`config.mk`:
```
export PLATFORM = asap7
export DESIGN_NAME = rv32i_execute_stage
export DESIGN_NICKNAME = d
export VERILOG_FILES = /design/src/rtl/rv32i_types_pkg.sv /design/src/rtl/rv32i_alu.sv /design/src/rtl/rv32i_execute_stage.sv
export SDC_FILE = /design/constraint.sdc
export NUM_CORES = 1
export LEC_CHECK = 0
export BUFFER_PORTS_ARGS = -buffer_cell BUFx2_ASAP7_75t_R
export CORE_MARGIN = 1
export CORE_UTILIZATION = 55
export CORNER = TC
export CTS_CLUSTER_SIZE = 14
export DETAILED_ROUTE_END_ITERATION = 7
export PLACE_DENSITY_LB_ADDON = 0.15
export SYNTH_ARGS = -nofsm -noshare
export SYNTH_HDL_FRONTEND = slang
export SYNTH_SLANG_ARGS = --single-unit
```
`constraint.sdc`:
```
# times in ps, capacitances in fF
create_clock -name clk -period 640 [get_ports clk]
set_input_delay 32 -clock clk [delete_from_list [all_inputs] [get_ports clk]]
set_output_delay 32 -clock clk [all_outputs]
set_load 1 [all_outputs]
```
`src/rtl/rv32i_types_pkg.sv`:
```
// Shared RV32I pipeline types: decode->execute and execute->memory buses, their
// control enumerations and the bubble constants loaded on reset, flush and stall.
package rv32i_types_pkg;

   localparam int DATA_WIDTH = 32;
   localparam logic [31:0] NOP_INSTR = 32'h0000_0013;

   typedef enum logic [3:0] {
      ALU_NONE      = 4'd0,
      ALU_ADD       = 4'd1,
      ALU_SUB       = 4'd2,
      ALU_SLL       = 4'd3,
      ALU_SLT       = 4'd4,
      ALU_SLTU      = 4'd5,
      ALU_XOR       = 4'd6,
      ALU_SRL       = 4'd7,
      ALU_SRA       = 4'd8,
      ALU_OR        = 4'd9,
      ALU_AND       = 4'd10,
      ALU_OPERAND_A = 4'd11,
      ALU_OPERAND_B = 4'd12
   } alu_op_enum;

   typedef enum logic [2:0] {
      COND_NONE = 3'd0,
      COND_EQ   = 3'd1,
      COND_NE   = 3'd2,
      COND_LT   = 3'd3,
      COND_GE   = 3'd4,
      COND_LTU  = 3'd5,
      COND_GEU  = 3'd6
   } cond_code_enum;

   typedef enum logic [0:0] {
      MUX_ALU_OPERAND_A_RS1 = 1'b0,
      MUX_ALU_OPERAND_A_PC  = 1'b1
   } mux_ALU_operand_A_enum;

   typedef enum logic [0:0] {
      MUX_ALU_OPERAND_B_RS2       = 1'b0,
      MUX_ALU_OPERAND_B_IMMEDIATE = 1'b1
   } mux_ALU_operand_B_enum;

   typedef enum logic [1:0] {
      MUX_WB_NONE       = 2'd0,
      MUX_WB_ALU_RESULT = 2'd1,
      MUX_WB_MEM        = 2'd2,
      MUX_WB_PC_PLUS_4  = 2'd3
   } mux_writeback_enum;

   typedef enum logic [1:0] {
      FORWARD_A_NONE         = 2'd0,
      FORWARD_A_RS1_DATA_D   = 2'd1,
      FORWARD_A_ALU_RESULT_M = 2'd2,
      FORWARD_A_ALU_RESULT_W = 2'd3
   } mux_forward_A_enum;

   typedef enum logic [1:0] {
      FORWARD_B_NONE         = 2'd0,
      FORWARD_B_RS2_DATA_D   = 2'd1,
      FORWARD_B_ALU_RESULT_M = 2'd2,
      FORWARD_B_ALU_RESULT_W = 2'd3
   } mux_forward_B_enum;

   typedef struct packed {
      logic                   valid;
      logic [31:0]            instruction;
      logic [4:0]             rs1_addr;
      logic [4:0]             rs2_addr;
      logic [4:0]             rd_addr;
      logic [31:0]            rs1_data;
      logic [31:0]            rs2_data;
      logic [31:0]            immediate;
      alu_op_enum             ALU_op;
      cond_code_enum          cond_code;
      mux_ALU_operand_A_enum  mux_ALU_operand_A_select;
      mux_ALU_operand_B_enum  mux_ALU_operand_B_select;
      mux_writeback_enum      mux_writeback_select;
      logic                   reg_write;
      logic                   memory_transaction;
      logic                   mem_write;
      logic                   jump;
      logic                   i_jump;
      logic                   branch;
      logic [2:0]             width_type;
   } D_E_bus_t;

   typedef struct packed {
      logic [31:0]            ALU_result;
      logic [31:0]            write_data;
      logic [4:0]             rd_addr;
      logic                   reg_write;
      logic                   memory_transaction;
      logic                   mem_write;
      logic [2:0]             width_type;
      mux_writeback_enum      mux_writeback_select;
      logic [31:0]            PC_plus_4;
      logic [31:0]            instruction;
      logic                   valid;
   } E_M_bus_t;

   localparam D_E_bus_t D_E_BUBBLE = '{
      valid: 1'b0, instruction: NOP_INSTR,
      rs1_addr: 5'd0, rs2_addr: 5'd0, rd_addr: 5'd0,
      rs1_data: 32'h0, rs2_data: 32'h0, immediate: 32'h0,
      ALU_op: ALU_NONE, cond_code: COND_NONE,
      mux_ALU_operand_A_select: MUX_ALU_OPERAND_A_RS1,
      mux_ALU_operand_B_select: MUX_ALU_OPERAND_B_RS2,
      mux_writeback_select: MUX_WB_NONE,
      reg_write: 1'b0, memory_transaction: 1'b0, mem_write: 1'b0,
      jump: 1'b0, i_jump: 1'b0, branch: 1'b0, width_type: 3'd0
   };

   localparam E_M_bus_t E_M_BUBBLE = '{
      ALU_result: 32'h0, write_data: 32'h0, rd_addr: 5'd0,
      reg_write: 1'b0, memory_transaction: 1'b0, mem_write: 1'b0,
      width_type: 3'd0, mux_writeback_select: MUX_WB_NONE,
      PC_plus_4: 32'h0, instruction: NOP_INSTR, valid: 1'b0
   };

endpackage

```
`src/rtl/rv32i_alu.sv`:
```
// Combinational RV32I ALU; results wrap modulo 2^32 and no flags are produced.
module rv32i_alu
   import rv32i_types_pkg::*;
(
   input  alu_op_enum              ALU_op,
   input  logic [DATA_WIDTH-1:0]   A,
   input  logic [DATA_WIDTH-1:0]   B,
   output logic [DATA_WIDTH-1:0]   result
);

   // Operation select; unused and undefined codes yield zero.
   always_comb begin
      result = 32'h0;
      case (ALU_op)
         ALU_ADD:       result = A + B;
         ALU_SUB:       result = A - B;
         ALU_SLL:       result = A << B[4:0];
         ALU_SLT:       result = {31'h0, ($signed(A) < $signed(B))};
         ALU_SLTU:      result = {31'h0, (A < B)};
         ALU_XOR:       result = A ^ B;
         ALU_SRL:       result = A >> B[4:0];
         ALU_SRA:       result = $unsigned($signed(A) >>> B[4:0]);
         ALU_OR:        result = A | B;
         ALU_AND:       result = A & B;
         ALU_OPERAND_A: result = A;
         ALU_OPERAND_B: result = B;
         default:       result = 32'h0;
      endcase
   end

endmodule

```
`src/rtl/rv32i_execute_stage.sv`:
```
// RV32I execute stage: D/E register, operand forwarding, ALU, branch condition,
// redirect target and the registered E/M bus toward the memory stage.
module rv32i_execute_stage
   import rv32i_types_pkg::*;
(
   input  logic                    clk,
   input  logic                    rst_n,
   input  logic                    stall_E,
   input  logic                    flush_E,
   input  logic                    stall_M,
   input  D_E_bus_t                d_e_bus_i,
   input  logic [DATA_WIDTH-1:0]   PC_D,
   input  logic [DATA_WIDTH-1:0]   PC_plus_4_D,
   input  mux_forward_A_enum       mux_forward_A_select,
   input  mux_forward_B_enum       mux_forward_B_select,
   input  logic [DATA_WIDTH-1:0]   ALU_result_M,
   input  logic [DATA_WIDTH-1:0]   result_W,
   output logic [4:0]              rs1_addr_E,
   output logic [4:0]              rs2_addr_E,
   output logic [4:0]              rd_addr_E,
   output logic                    reg_write_E,
   output logic                    mem_read_E,
   output logic                    PC_src_E,
   output logic [DATA_WIDTH-1:0]   PC_target_E,
   output E_M_bus_t                e_m_bus_o
);

   D_E_bus_t                de_r;
   logic [DATA_WIDTH-1:0]   pc_e_r;
   logic [DATA_WIDTH-1:0]   pc_plus_4_e_r;
   E_M_bus_t                em_r;

   logic [DATA_WIDTH-1:0]   fwd_rs1_s;
   logic [DATA_WIDTH-1:0]   fwd_rs2_s;
   logic [DATA_WIDTH-1:0]   operand_a_s;
   logic [DATA_WIDTH-1:0]   operand_b_s;
   logic [DATA_WIDTH-1:0]   alu_result_s;
   logic                    cond_true_s;
   logic                    pc_src_s;
   logic [DATA_WIDTH-1:0]   pc_target_s;
   E_M_bus_t                em_next_s;

   // D/E register: flush beats stall so a redirect always squashes the E slot.
   always_ff @(posedge clk or negedge rst_n) begin
      if (!rst_n) begin
         de_r          <= D_E_BUBBLE;
         pc_e_r        <= 32'h0;
         pc_plus_4_e_r <= 32'h0;
      end else if (flush_E) begin
         de_r          <= D_E_BUBBLE;
         pc_e_r        <= 32'h0;
         pc_plus_4_e_r <= 32'h0;
      end else if (stall_E) begin
         de_r          <= de_r;
         pc_e_r        <= pc_e_r;
         pc_plus_4_e_r <= pc_plus_4_e_r;
      end else begin
         de_r          <= d_e_bus_i;
         de_r.valid    <= 1'b1;
         pc_e_r        <= PC_D;
         pc_plus_4_e_r <= PC_plus_4_D;
      end
   end

   // rs1 forwarding mux.
   always_comb begin
      fwd_rs1_s = de_r.rs1_data;
      case (mux_forward_A_select)
         FORWARD_A_ALU_RESULT_M: fwd_rs1_s = ALU_result_M;
         FORWARD_A_ALU_RESULT_W: fwd_rs1_s = result_W;
         default:                fwd_rs1_s = de_r.rs1_data;
      endcase
   end

   // rs2 forwarding mux; the result doubles as store data.
   always_comb begin
      fwd_rs2_s = de_r.rs2_data;
      case (mux_forward_B_select)
         FORWARD_B_ALU_RESULT_M: fwd_rs2_s = ALU_result_M;
         FORWARD_B_ALU_RESULT_W: fwd_rs2_s = result_W;
         default:                fwd_rs2_s = de_r.rs2_data;
      endcase
   end

   assign operand_a_s = (de_r.mux_ALU_operand_A_select == MUX_ALU_OPERAND_A_PC)
                        ? pc_e_r : fwd_rs1_s;
   assign operand_b_s = (de_r.mux_ALU_operand_B_select == MUX_ALU_OPERAND_B_IMMEDIATE)
                        ? de_r.immediate : fwd_rs2_s;

   rv32i_alu u_alu (
      .ALU_op (de_r.ALU_op),
      .A      (operand_a_s),
      .B      (operand_b_s),
      .result (alu_result_s)
   );

   // Branch condition, always on the forwarded registers rather than ALU operands.
   always_comb begin
      cond_true_s = 1'b0;
      case (de_r.cond_code)
         COND_EQ:  cond_true_s = (fwd_rs1_s == fwd_rs2_s);
         COND_NE:  cond_true_s = (fwd_rs1_s != fwd_rs2_s);
         COND_LT:  cond_true_s = ($signed(fwd_rs1_s) <  $signed(fwd_rs2_s));
         COND_GE:  cond_true_s = ($signed(fwd_rs1_s) >= $signed(fwd_rs2_s));
         COND_LTU: cond_true_s = (fwd_rs1_s <  fwd_rs2_s);
         COND_GEU: cond_true_s = (fwd_rs1_s >= fwd_rs2_s);
         default:  cond_true_s = 1'b0;
      endcase
   end

   // Redirect request; the target defaults to PC+imm so it never floats.
   always_comb begin
      pc_src_s    = 1'b0;
      pc_target_s = pc_e_r + de_r.immediate;
      if (de_r.valid) begin
         if (de_r.jump) begin
            pc_src_s = 1'b1;
         end else if (de_r.i_jump) begin
            pc_src_s    = 1'b1;
            pc_target_s = (fwd_rs1_s + de_r.immediate) & 32'hFFFF_FFFE;
         end else if (de_r.branch && cond_true_s) begin
            pc_src_s = 1'b1;
         end else begin
            pc_src_s = 1'b0;
         end
      end else begin
         pc_src_s = 1'b0;
      end
   end

   // Assemble the E/M payload from the current E slot.
   always_comb begin
      em_next_s                      = E_M_BUBBLE;
      em_next_s.ALU_result           = alu_result_s;
      em_next_s.write_data           = fwd_rs2_s;
      em_next_s.rd_addr              = de_r.rd_addr;
      em_next_s.reg_write            = de_r.reg_write;
      em_next_s.memory_transaction   = de_r.memory_transaction;
      em_next_s.mem_write            = de_r.mem_write;
      em_next_s.width_type           = de_r.width_type;
      em_next_s.mux_writeback_select = de_r.mux_writeback_select;
      em_next_s.PC_plus_4            = pc_plus_4_e_r;
      em_next_s.instruction          = de_r.instruction;
      em_next_s.valid                = de_r.valid;
   end

   // E/M register: a stalled E stage must not leak a duplicate into memory.
   always_ff @(posedge clk or negedge rst_n) begin
      if (!rst_n) begin
         em_r <= E_M_BUBBLE;
      end else if (stall_M) begin
         em_r <= em_r;
      end else if (stall_E) begin
         em_r <= E_M_BUBBLE;
      end else begin
         em_r <= em_next_s;
      end
   end

   assign rs1_addr_E  = de_r.rs1_addr;
   assign rs2_addr_E  = de_r.rs2_addr;
   assign rd_addr_E   = de_r.rd_addr;
   assign reg_write_E = de_r.reg_write;
   assign mem_read_E  = de_r.memory_transaction & ~de_r.mem_write;
   assign PC_src_E    = pc_src_s;
   assign PC_target_E = pc_target_s;
   assign e_m_bus_o   = em_r;

endmodule
```
* Word-level counts from Yosys, hierarchy flattened
Cells that the tools add are included.
Widths: inputs -> output; s select.
** Cells by class
- $add $sub $neg :: 4
- Magnitude comparators :: 6
- Eq/ne operators :: 25
- Shift-type cells :: 3
- Mux-type cells :: 20
- Bitwise operators :: 5
- Reduce and logical (&&, ||, !) cells :: 1
** Operators with widths (count)
- $pmux 32 s12 :: 1
- $mux 164 :: 2
- $mux 32 :: 9
- $mux 142 :: 1
- $lt 32x32->1 :: 4
- $pmux 32 s2 :: 2
- $add 32x32->32 :: 3
- $ge 32x32->1 :: 2
- $and 32x32->32 :: 1
- $eq 32x32->1 :: 1
- $ne 32x32->1 :: 1
- $or 32x32->32 :: 1
- $shl 32x5->32 :: 1
- $shr 32x5->32 :: 1
- $sshr 32x5->32 :: 1
- $sub 32x32->32 :: 1
- $xor 32x32->32 :: 1
- $eq 4x4->1 const B :: 5
- $eq 4x3->1 const B :: 4
- $eq 3x3->1 const B :: 3
- $eq 2x2->1 const B :: 4
- $eq 4x2->1 const B :: 2
- $eq 3x2->1 const B :: 2
- $pmux 1 s6 :: 1
- other kinds (7) :: 10
** Storage, ports and cells
- Bits in registers :: 370
- Bits of input ports :: 301
- Logic and storage cells :: 97

* Depth between registers and ports, before layout
Gate-level depths: netlist (run 1).
- Word-level depth :: 9
- Mapped depth :: 21
- Gate-level depth less buffers :: 17

* Cells and area by module
Synthesis (run 1) repeated with hierarchy kept, for this count alone.
** Second synthesis, totals
- Cell total of the unflattened synthesis :: 4369
- Area, all modules :: 535.203 sq um
** By module, submodules not included
- rv32i_execute_stage :: times used 1, cells each 2841, area an instance 379.255 sq um, seq. area each 140.260 sq um
- rv32i_alu :: times used 1, cells each 1528, area an instance 155.948 sq um, seq. area each 0.000 sq um

* Worst setup path after synthesis (run 1)
OpenSTA, ideal clock, no wires.
- Path type :: flip-flop to flip-flop
- Start :: register de_r[11] (netlist bit)
- End :: register em_r, in the netlist e_m_bus_o[134]
- Library setup time :: 19.6 ps
- Arrival time :: 621.7 ps
- Setup slack :: -1.3 ps
- Cell stages (with the launch flop) :: 20
- Path buffers :: 4
- Cell sequence :: DFFASRHQNx1 -> INVx1 -> BUFx2 -> OA31x2 -> INVx1 -> BUFx2 -> BUFx2 -> BUFx2 -> FAx1 -> INVx1 -> MAJx2 -> OA21x2 -> OR4x1 -> AOI21x1 -> OR2x2 -> AO21x1 -> AO221x1 -> AO221x1 -> OA21x2 -> OA211x2
** Between the ends
- Longest elaborated chain between the ends :: 4
- Elaborated cells on any way between the ends :: 11
** Ends and longest elaborated chain
- start: declaration :: RTL line rv32i_execute_stage.sv:28 : D_E_bus_t de_r;
- start signal: assignment :: RTL line rv32i_execute_stage.sv:54 : de_r <= de_r;
- start signal: assignment :: RTL line rv32i_execute_stage.sv:58 : de_r <= d_e_bus_i;
- $mux 32 (*) :: RTL line rv32i_execute_stage.sv:88 : ? de_r.immediate : fwd_rs2_s;
- $sub 32x32->32 (tied with other cells) :: RTL line rv32i_alu.sv:16 : ALU_SUB: result = A - B;
- $pmux 32 s12 (*) :: RTL line rv32i_alu.sv:14 : case (ALU_op)
- $mux 142 (*) :: RTL line rv32i_execute_stage.sv:153 : end else if (stall_E) begin
- end signal: assignment :: RTL line rv32i_execute_stage.sv:152 : em_r <= em_r;
- end signal: assignment :: RTL line rv32i_execute_stage.sv:156 : em_r <= em_next_s;
- end: declaration :: RTL line rv32i_execute_stage.sv:31 : E_M_bus_t em_r;
Mark *: on every way between the ends. The rest lies on a longest branch, timed or not.
A chain may end at the register's enable or synchronous reset.

* Final worst setup path (run 1)
- Start :: register de_r[84] (netlist bit)
- End :: output port PC_target_E[30]
** Between the ends
- Longest elaborated chain between the ends :: 5
** Ends and longest elaborated chain
- $pmux 32 s2 :: RTL line rv32i_execute_stage.sv:68 : case (mux_forward_A_select)
- $add 32x32->32 :: RTL line rv32i_execute_stage.sv:120 : pc_target_s = (fwd_rs1_s + de_r.immediate) & 32'hFFFF_FFFE;
- $mux 32 :: RTL line rv32i_execute_stage.sv:118 : end else if (de_r.i_jump) begin
- $mux 32 :: RTL line rv32i_execute_stage.sv:116 : if (de_r.jump) begin
- $mux 32 :: RTL line rv32i_execute_stage.sv:115 : if (de_r.valid) begin
- end: declaration :: RTL line rv32i_execute_stage.sv:24 : output logic [DATA_WIDTH-1:0] PC_target_E,
Every way passes these cells.

==> flow_metrics.tcl, run 1 <==
set metrics [dict create \
    drv_cap 0 \
    crit_type "flip-flop to output pin" \
    num_rows 114 \
    synthDistinctLibCells 52 \
    cp.required_ps 608 \
    cpMaxStageDelayCell "DFFASRHQNx1" \
    cp_max_fo 3 \
    fin_worst_skew_ps 21.6 \
    dieHeight_um 33.0 \
    r2r-end "e_m_bus_o[125]" \
    vias 48804 \
    slowest_delay_ps 64 \
    ios 493 \
    crit_cells 17 \
    ys.flop_type "DFFASRHQNx1" \
    cp.buffers_inverters 1 \
    startpoint_type "flip-flop" \
    dr.pass1.iters 5 \
    worst-r2r-setup-slack_ps -2 \
    crit_arrival_ps 679 \
    vdd_drop_max_mv 2.96 \
    cts.sinks 370 \
    outcome "complete, but fails checks" \
    synthCells 4228 \
    r2r-start "de_r[11]" \
    yosysWarningCount 1 \
    slew_viol_final 0 \
    worst_pin_slew_ps 285 \
    cts-root-buf "BUFx8" \
    cts_buffers 30 \
    slew_headroom_pct 10.8 \
    start_util_pct 55.4 \
    clk_latency_ps 118 \
    crit_top_cell "OA21x2" \
    wirelength_um 17900 \
    drcViolationCount 0 \
    r2r_cells 14 \
    initialDrtViolationCount 1253 \
    rsz0062_at_grt "yes" \
    grt_pass1_wl_um 25400 \
    gp_congestion 0.695 \
    ys_seq_elements 370 \
    crit_end "PC_target_E[30]" \
    die_w_um 33.0 \
    clk_pin_slew_ps 14 \
    h-tree-depth 1 \
    setup_viol 13 \
    grt_max_degree 132 \
    async_reset_ff_share_pct 100 \
    crit_start "de_r[84]" \
    grt_pass1_vias 42346 \
    synthToLayoutAreaGrowth_pct 23.3 \
    final_common_cell "BUFx2" \
    wl_per_cell_um 2.95 \
    synth_area_leaders "DFFASRHQNx1 (27%), AND2x2 (8.4%), AO21x1 (8.2%)" \
    dp_hpwl_um 13300 \
    final_cell_mix "BUFx2 (1312), AND2x2 (506), AO21x1 (492)" \
    m2_usage_pct 42.1 \
    yosysSeqAreaShare_pct 26.6 \
    crit_family "compound AO/OA/AOI/OAI gates" \
    grt_usage_pct 19.0 \
    post-route-min-period_ps 711 \
    gr-usage-m3_pct 38.3 \
    period_share_pct 111 \
    cts_tree "done" \
    cp_cell_sequence "AND2x4 > OR2x2 > NOR2x1 > FAx1 > AO21x1 > OA21x2 > OA31x2 > OR5x1 > AO32x1 > OA211x2 > OA211x2 > MAJx2 > OA21x2 > MAJx2 > XOR2x2 > OA21x2 > BUFx3" \
    hold_slack_ps 6.17 \
    num_antenna_cells 0 \
    cts_max_path_buffers 3 \
    grt.m4_usage_pct 7.56 \
    die-area_sq_um 1090 \
    fmax_mhz 1410 \
    drive_gt1_share_pct 51.6 \
    hold_viol 0 \
    synth_top_area_share_pct 26.6 \
    ant_nets 0 \
    end_kind "output pin" \
    setup_slack_ps -70.5 \
    p_leak_nw 519 \
    violations "setup timing" \
    core_area_sq_um 952 \
    placement.cell_area_sq_um 574 \
    min_path_type "input pin to async pin" \
    numPortBuffers 491 \
    power.density_nw_per_um2 3670 \
    vias_per_cell 8.04 \
    final_area_sq_um 651 \
    yosysTopAreaCell "DFFASRHQNx1" \
    grt.busiest_layer "M2" \
    nets 6089 \
    grt_overflow 0 \
    syn_avg_cell_area_sq_um 0.125 \
    syn_area_sq_um 528 \
]
==> stage by stage <==
stage | setup slack [ps] | setup TNS (ps) | utilization [%] | total power [mW] | std cells
2_1_floorplan | 14.7 | 0 | - | 1.45 | 4597
3_5_place_dp | -7.86 | -7.86 | 60.3 | 1.68 | 5152
4_1_cts | -73.0 | -537 | 68.1 | 2.35 | 6048
5_1_grt | -87.4 | -754 | 68.3 | 2.44 | 6071
6_report | -70.5 | -531 | 68.3 | 2.39 | 6071
3_3_place_gp | 0.482 | 0 | 60.3 | 1.67 | 5152
==> layer usage <==
| metal | up-vias | routed length (um) |
|---|---|---|
| M1 | 17252 | - |
| M2 | 26150 | 5450 |
| M3 | 4684 | 8470 |
| M4 | 700 | 3020 |
| M5 | 14 | 932 |
| M6 | 4 | 12 |
| M7 | - | 5 |
==> worst min path at each step <==
stage	from	end	slack [ps]	depth (start not counted)
finish	rst_n	de_r[71]	6	5
global route	mux_forward_B_select[1]	e_m_bus_o[80]	0.9	4
global placement	rst_n	pc_e_r[7]	46	1
CTS	mux_forward_B_select[1]	e_m_bus_o[80]	0.5	4
floorplan	rst_n	de_r[131]	5	0
detailed placement	rst_n	pc_e_r[6]	45	1
==> synthesized netlist by cell type, types with 6 or more instances <==
cell type	count
AO211x2	27
OR5x1	8
OA31x2	60
INVx1	271
OR2x2	168
OA21x2	134
AO221x1	84
OA22x2	11
BUFx2	312
OA211x2	125
OAI21x1	124
AO22x1	50
XNOR2x1	6
AND3x1	105
XOR2x2	82
AND2x2	507
OR3x1	164
XNOR2x2	149
MAJx2	140
BUFx3	19
AND4x1	12
AO32x1	37
NAND2x1	233
AOI21x1	55
BUFx4f	6
OR4x1	36
AO31x2	22
OAI22x1	14
NOR2x1	319
AO21x1	494
DFFASRHQNx1	370
AOI211x1	35
==> flip-flops by register name (all words and copies together) (netlist names) <==
signal and cells:
de_r 148, reg_write_E 1, rs2_addr_E 5, pc_plus_4_e_r 32, rd_addr_E 5, rs1_addr_E 5
pc_e_r 32, e_m_bus_o 142
==> what timing repair did <==
item,4_1_cts,5_1_grt
setup buffers,26,22
setup endpoints to repair,16,16
pin swaps,29,25
hold endpoints to repair,358,1
hold buffers,837,1
==> power by group <==
group / switching (mW) / internal (mW)
clock network: 0.267 / 0.317
logic: 0.646 / 0.619
registers: 0.0439 / 0.497
total: 0.957 / 1.43
==> final cells by class <==
cell class | instances | area [sq um]
tap | 286 | 8.34
multi-input combinational | 3238 | 349
inverter | 275 | 12.3
clock buffer | 31 | 9.39
sequential | 370 | 140
clock inverter | 2 | 0.642
tie | 370 | 16.2
fill | 4885 | 302
timing repair buffer | 1499 | 114
==> worst min-delay path, cell delays in order <==
cell and delay (ps):
BUFx2 13, BUFx2 15, BUFx2 16, BUFx8 24, BUFx10 44
==> cell families (layout without fill, tap and decap cells) <==
kind of cell | Yosys count | in the layout | synth area share, %
AOI/OAI and AO/OA | 1290 | 1290 | 28.9
xor gates and xnor gates | 237 | 237 | 7.22
adders and majority gates | 144 | 144 | 3.63
buffers and inverters | 619 | 1807 | 7.31
DFF | 370 | 370 | 26.6
other | 1 | 370 | 0.00829
and+or+nand+nor | 1567 | 1567 | 26.3
Power figures use the tool's default switching activity.
==> inputs of run 2 (changes only) <==
CORE_UTILIZATION = 30   (was 55)
==> flow_metrics.tcl, run 2 (same netlist as run 1, synthesis figures left out) <==
set metrics [dict create \
    outcome "complete, but fails checks" \
    violations "setup timing" \
    end_kind "output pin" \
    clk_pin_slew_ps 17 \
    final_common_cell "BUFx2" \
    dp_hpwl_um 16300 \
    nets 6259 \
    final_cell_mix "BUFx2 (1447), AND2x2 (507), AO21x1 (492)" \
    fin_cells 6344 \
    dr.pass1.iters 4 \
    setup_viol 13 \
    die_w_um 43.9 \
    rsz0062_at_grt "yes" \
    largest_reg_flops 148 \
    route.m3.wl_um 10100 \
    cp.required_ps 608 \
    cp.buffers_inverters 1 \
    register_area_sq_um 140 \
    slowest_delay_ps 62 \
    num_rows 155 \
    crit_family "compound AO/OA/AOI/OAI gates" \
    period_share_pct 112 \
    cts_tree "done" \
    worst_pin_slew_ps 275 \
    cp_max_fo 4 \
    startpoint_type "flip-flop" \
    crit_type "flip-flop to output pin" \
    post-route-min-period_ps 718 \
    fill_cells 9224 \
    cts-root-buf "BUFx8" \
    drcViolationCount 0 \
    clk_latency_ps 120 \
    initialDrtViolationCount 1127 \
    multi_input_area_sq_um 350 \
    crit_top_cell "OA21x2" \
    synthToLayoutAreaGrowth_pct 26.4 \
    ios 493 \
    finish.utilization_pct 38.1 \
    power.density_nw_per_um2 3660 \
    wl_m2_um 7890 \
    vias_per_cell 7.72 \
    vias 48955 \
    wl_per_cell_um 3.30 \
    hold_viol 0 \
    grt_usage_pct 12.4 \
    cp_cell_sequence "AND2x2 > OR2x2 > NOR2x1 > FAx1 > AO21x1 > OA21x2 > OA31x2 > OR5x1 > AO32x1 > OA211x2 > OA211x2 > MAJx2 > OA21x2 > MAJx2 > XOR2x2 > OA21x2 > BUFx3" \
    place_inst 5289 \
    grt_pass1_vias 42706 \
    ant_nets 0 \
    gp_congestion 0.638 \
    start_util_pct 30.1 \
    drv_cap 0 \
    cts_max_path_buffers 3 \
    p_leak_nw 537 \
    fin_worst_skew_ps 20.6 \
    min_path_type "input pin to flip-flop" \
    cts_buffers 30 \
    numPortBuffers 491 \
    crit_arrival_ps 686 \
    cpMaxStageDelayCell "DFFASRHQNx1" \
    fin_setup_tns_ps -610 \
    die-area_sq_um 1930 \
    dieHeight_um 43.9 \
    cts.sinks 370 \
    vdd_drop_max_mv 2.43 \
    fmax_mhz 1390 \
    grt_max_degree 146 \
    num_antenna_cells 0 \
    routed-wl-m4_um 2180 \
    slew_viol_final 0 \
    h-tree-depth 1 \
    drive_gt1_share_pct 53.0 \
    grt_pass1_wl_um 28800 \
    core_area_sq_um 1750 \
    regMostFlops "de_r" \
    grt_overflow 0 \
    wirelength_um 20900 \
    setup_slack_ps -77.6 \
    slew_headroom_pct 14.2 \
]
## run 2: metal layers
layer,global-route usage [%],up-vias
M7,0,-
M6,0,6
M5,2.64,8
M4,4.31,478
M3,25.5,2914
M2,28.1,27955
M1,-,17594
## run 2: layout make-up
| class | count | share of cell area, % |
|---|---|---|
| Multi-Input combinational cell | 3238 | 52.4 |
| Sequential cell | 370 | 21.0 |
| Timing Repair Buffer | 1669 | 19.1 |
| Tie cell | 370 | 2.42 |
| Inverter | 275 | 1.84 |
| Tap cell | 388 | 1.70 |
| Clock buffer | 32 | 1.41 |
| Clock inverter | 2 | 0.0961 |
## run 2: power breakdown
group	leakage (nW)	internal (mW)	switching, mW
Combinational	465	0.639	0.668
Sequential	56.6	0.497	0.0435
Clock	15.5	0.318	0.277
Total	537	1.45	0.989
## run 2: path summary, 6_finish.rpt
path / slack, ps / end / cells past startpoint / start
min in group asynchronous: 10 / de_r[2] / 6 / rst_n
min reg2reg: 56 / e_m_bus_o[28] / 1 / e_m_bus_o[28]
min: 9 / de_r[81] / 6 / d_e_bus_i[81]
max: -78 / PC_target_E[30] / 17 / de_r[84]
max in group asynchronous: 422 / e_m_bus_o[111] / 8 / rst_n
max reg2reg: 22 / e_m_bus_o[125] / 14 / de_r[12]
## run 2: repair_timing
action,in CTS,in global routing
pin swaps,30,7
hold buffers,972,0
setup endpoints to repair,16,16
setup buffers,37,11
hold endpoints to repair,450,0
## run 2: worst register-to-register path, stage by stage (launching register included)
cell and delay, ps:
DFFASRHQNx1 68, BUFx3 34, BUFx6f 36, OR2x2 66
OA31x2 51, NOR2x1 40, OR3x1 39, OA211x2 37
AO21x1 34, OR2x2 28, OA211x2 35, AO21x1 26
OR4x1 38, AO221x1 39, AO22x1 30
## run 2: through the flow
stage | setup WS, ps | hold WS, ps | instance area (sq um) | total power [mW]
after CTS | -84.3 | 0.391 | 666 | 2.44
after global placement | 4.34 | 41.2 | 581 | 1.72
after global routing | -98.3 | 1.36 | 667 | 2.52
after detailed placement | 4.19 | 40.2 | 581 | 1.72
after floorplan | 14.7 | 5.33 | 544 | 1.45
final | -77.6 | 8.91 | 667 | 2.44
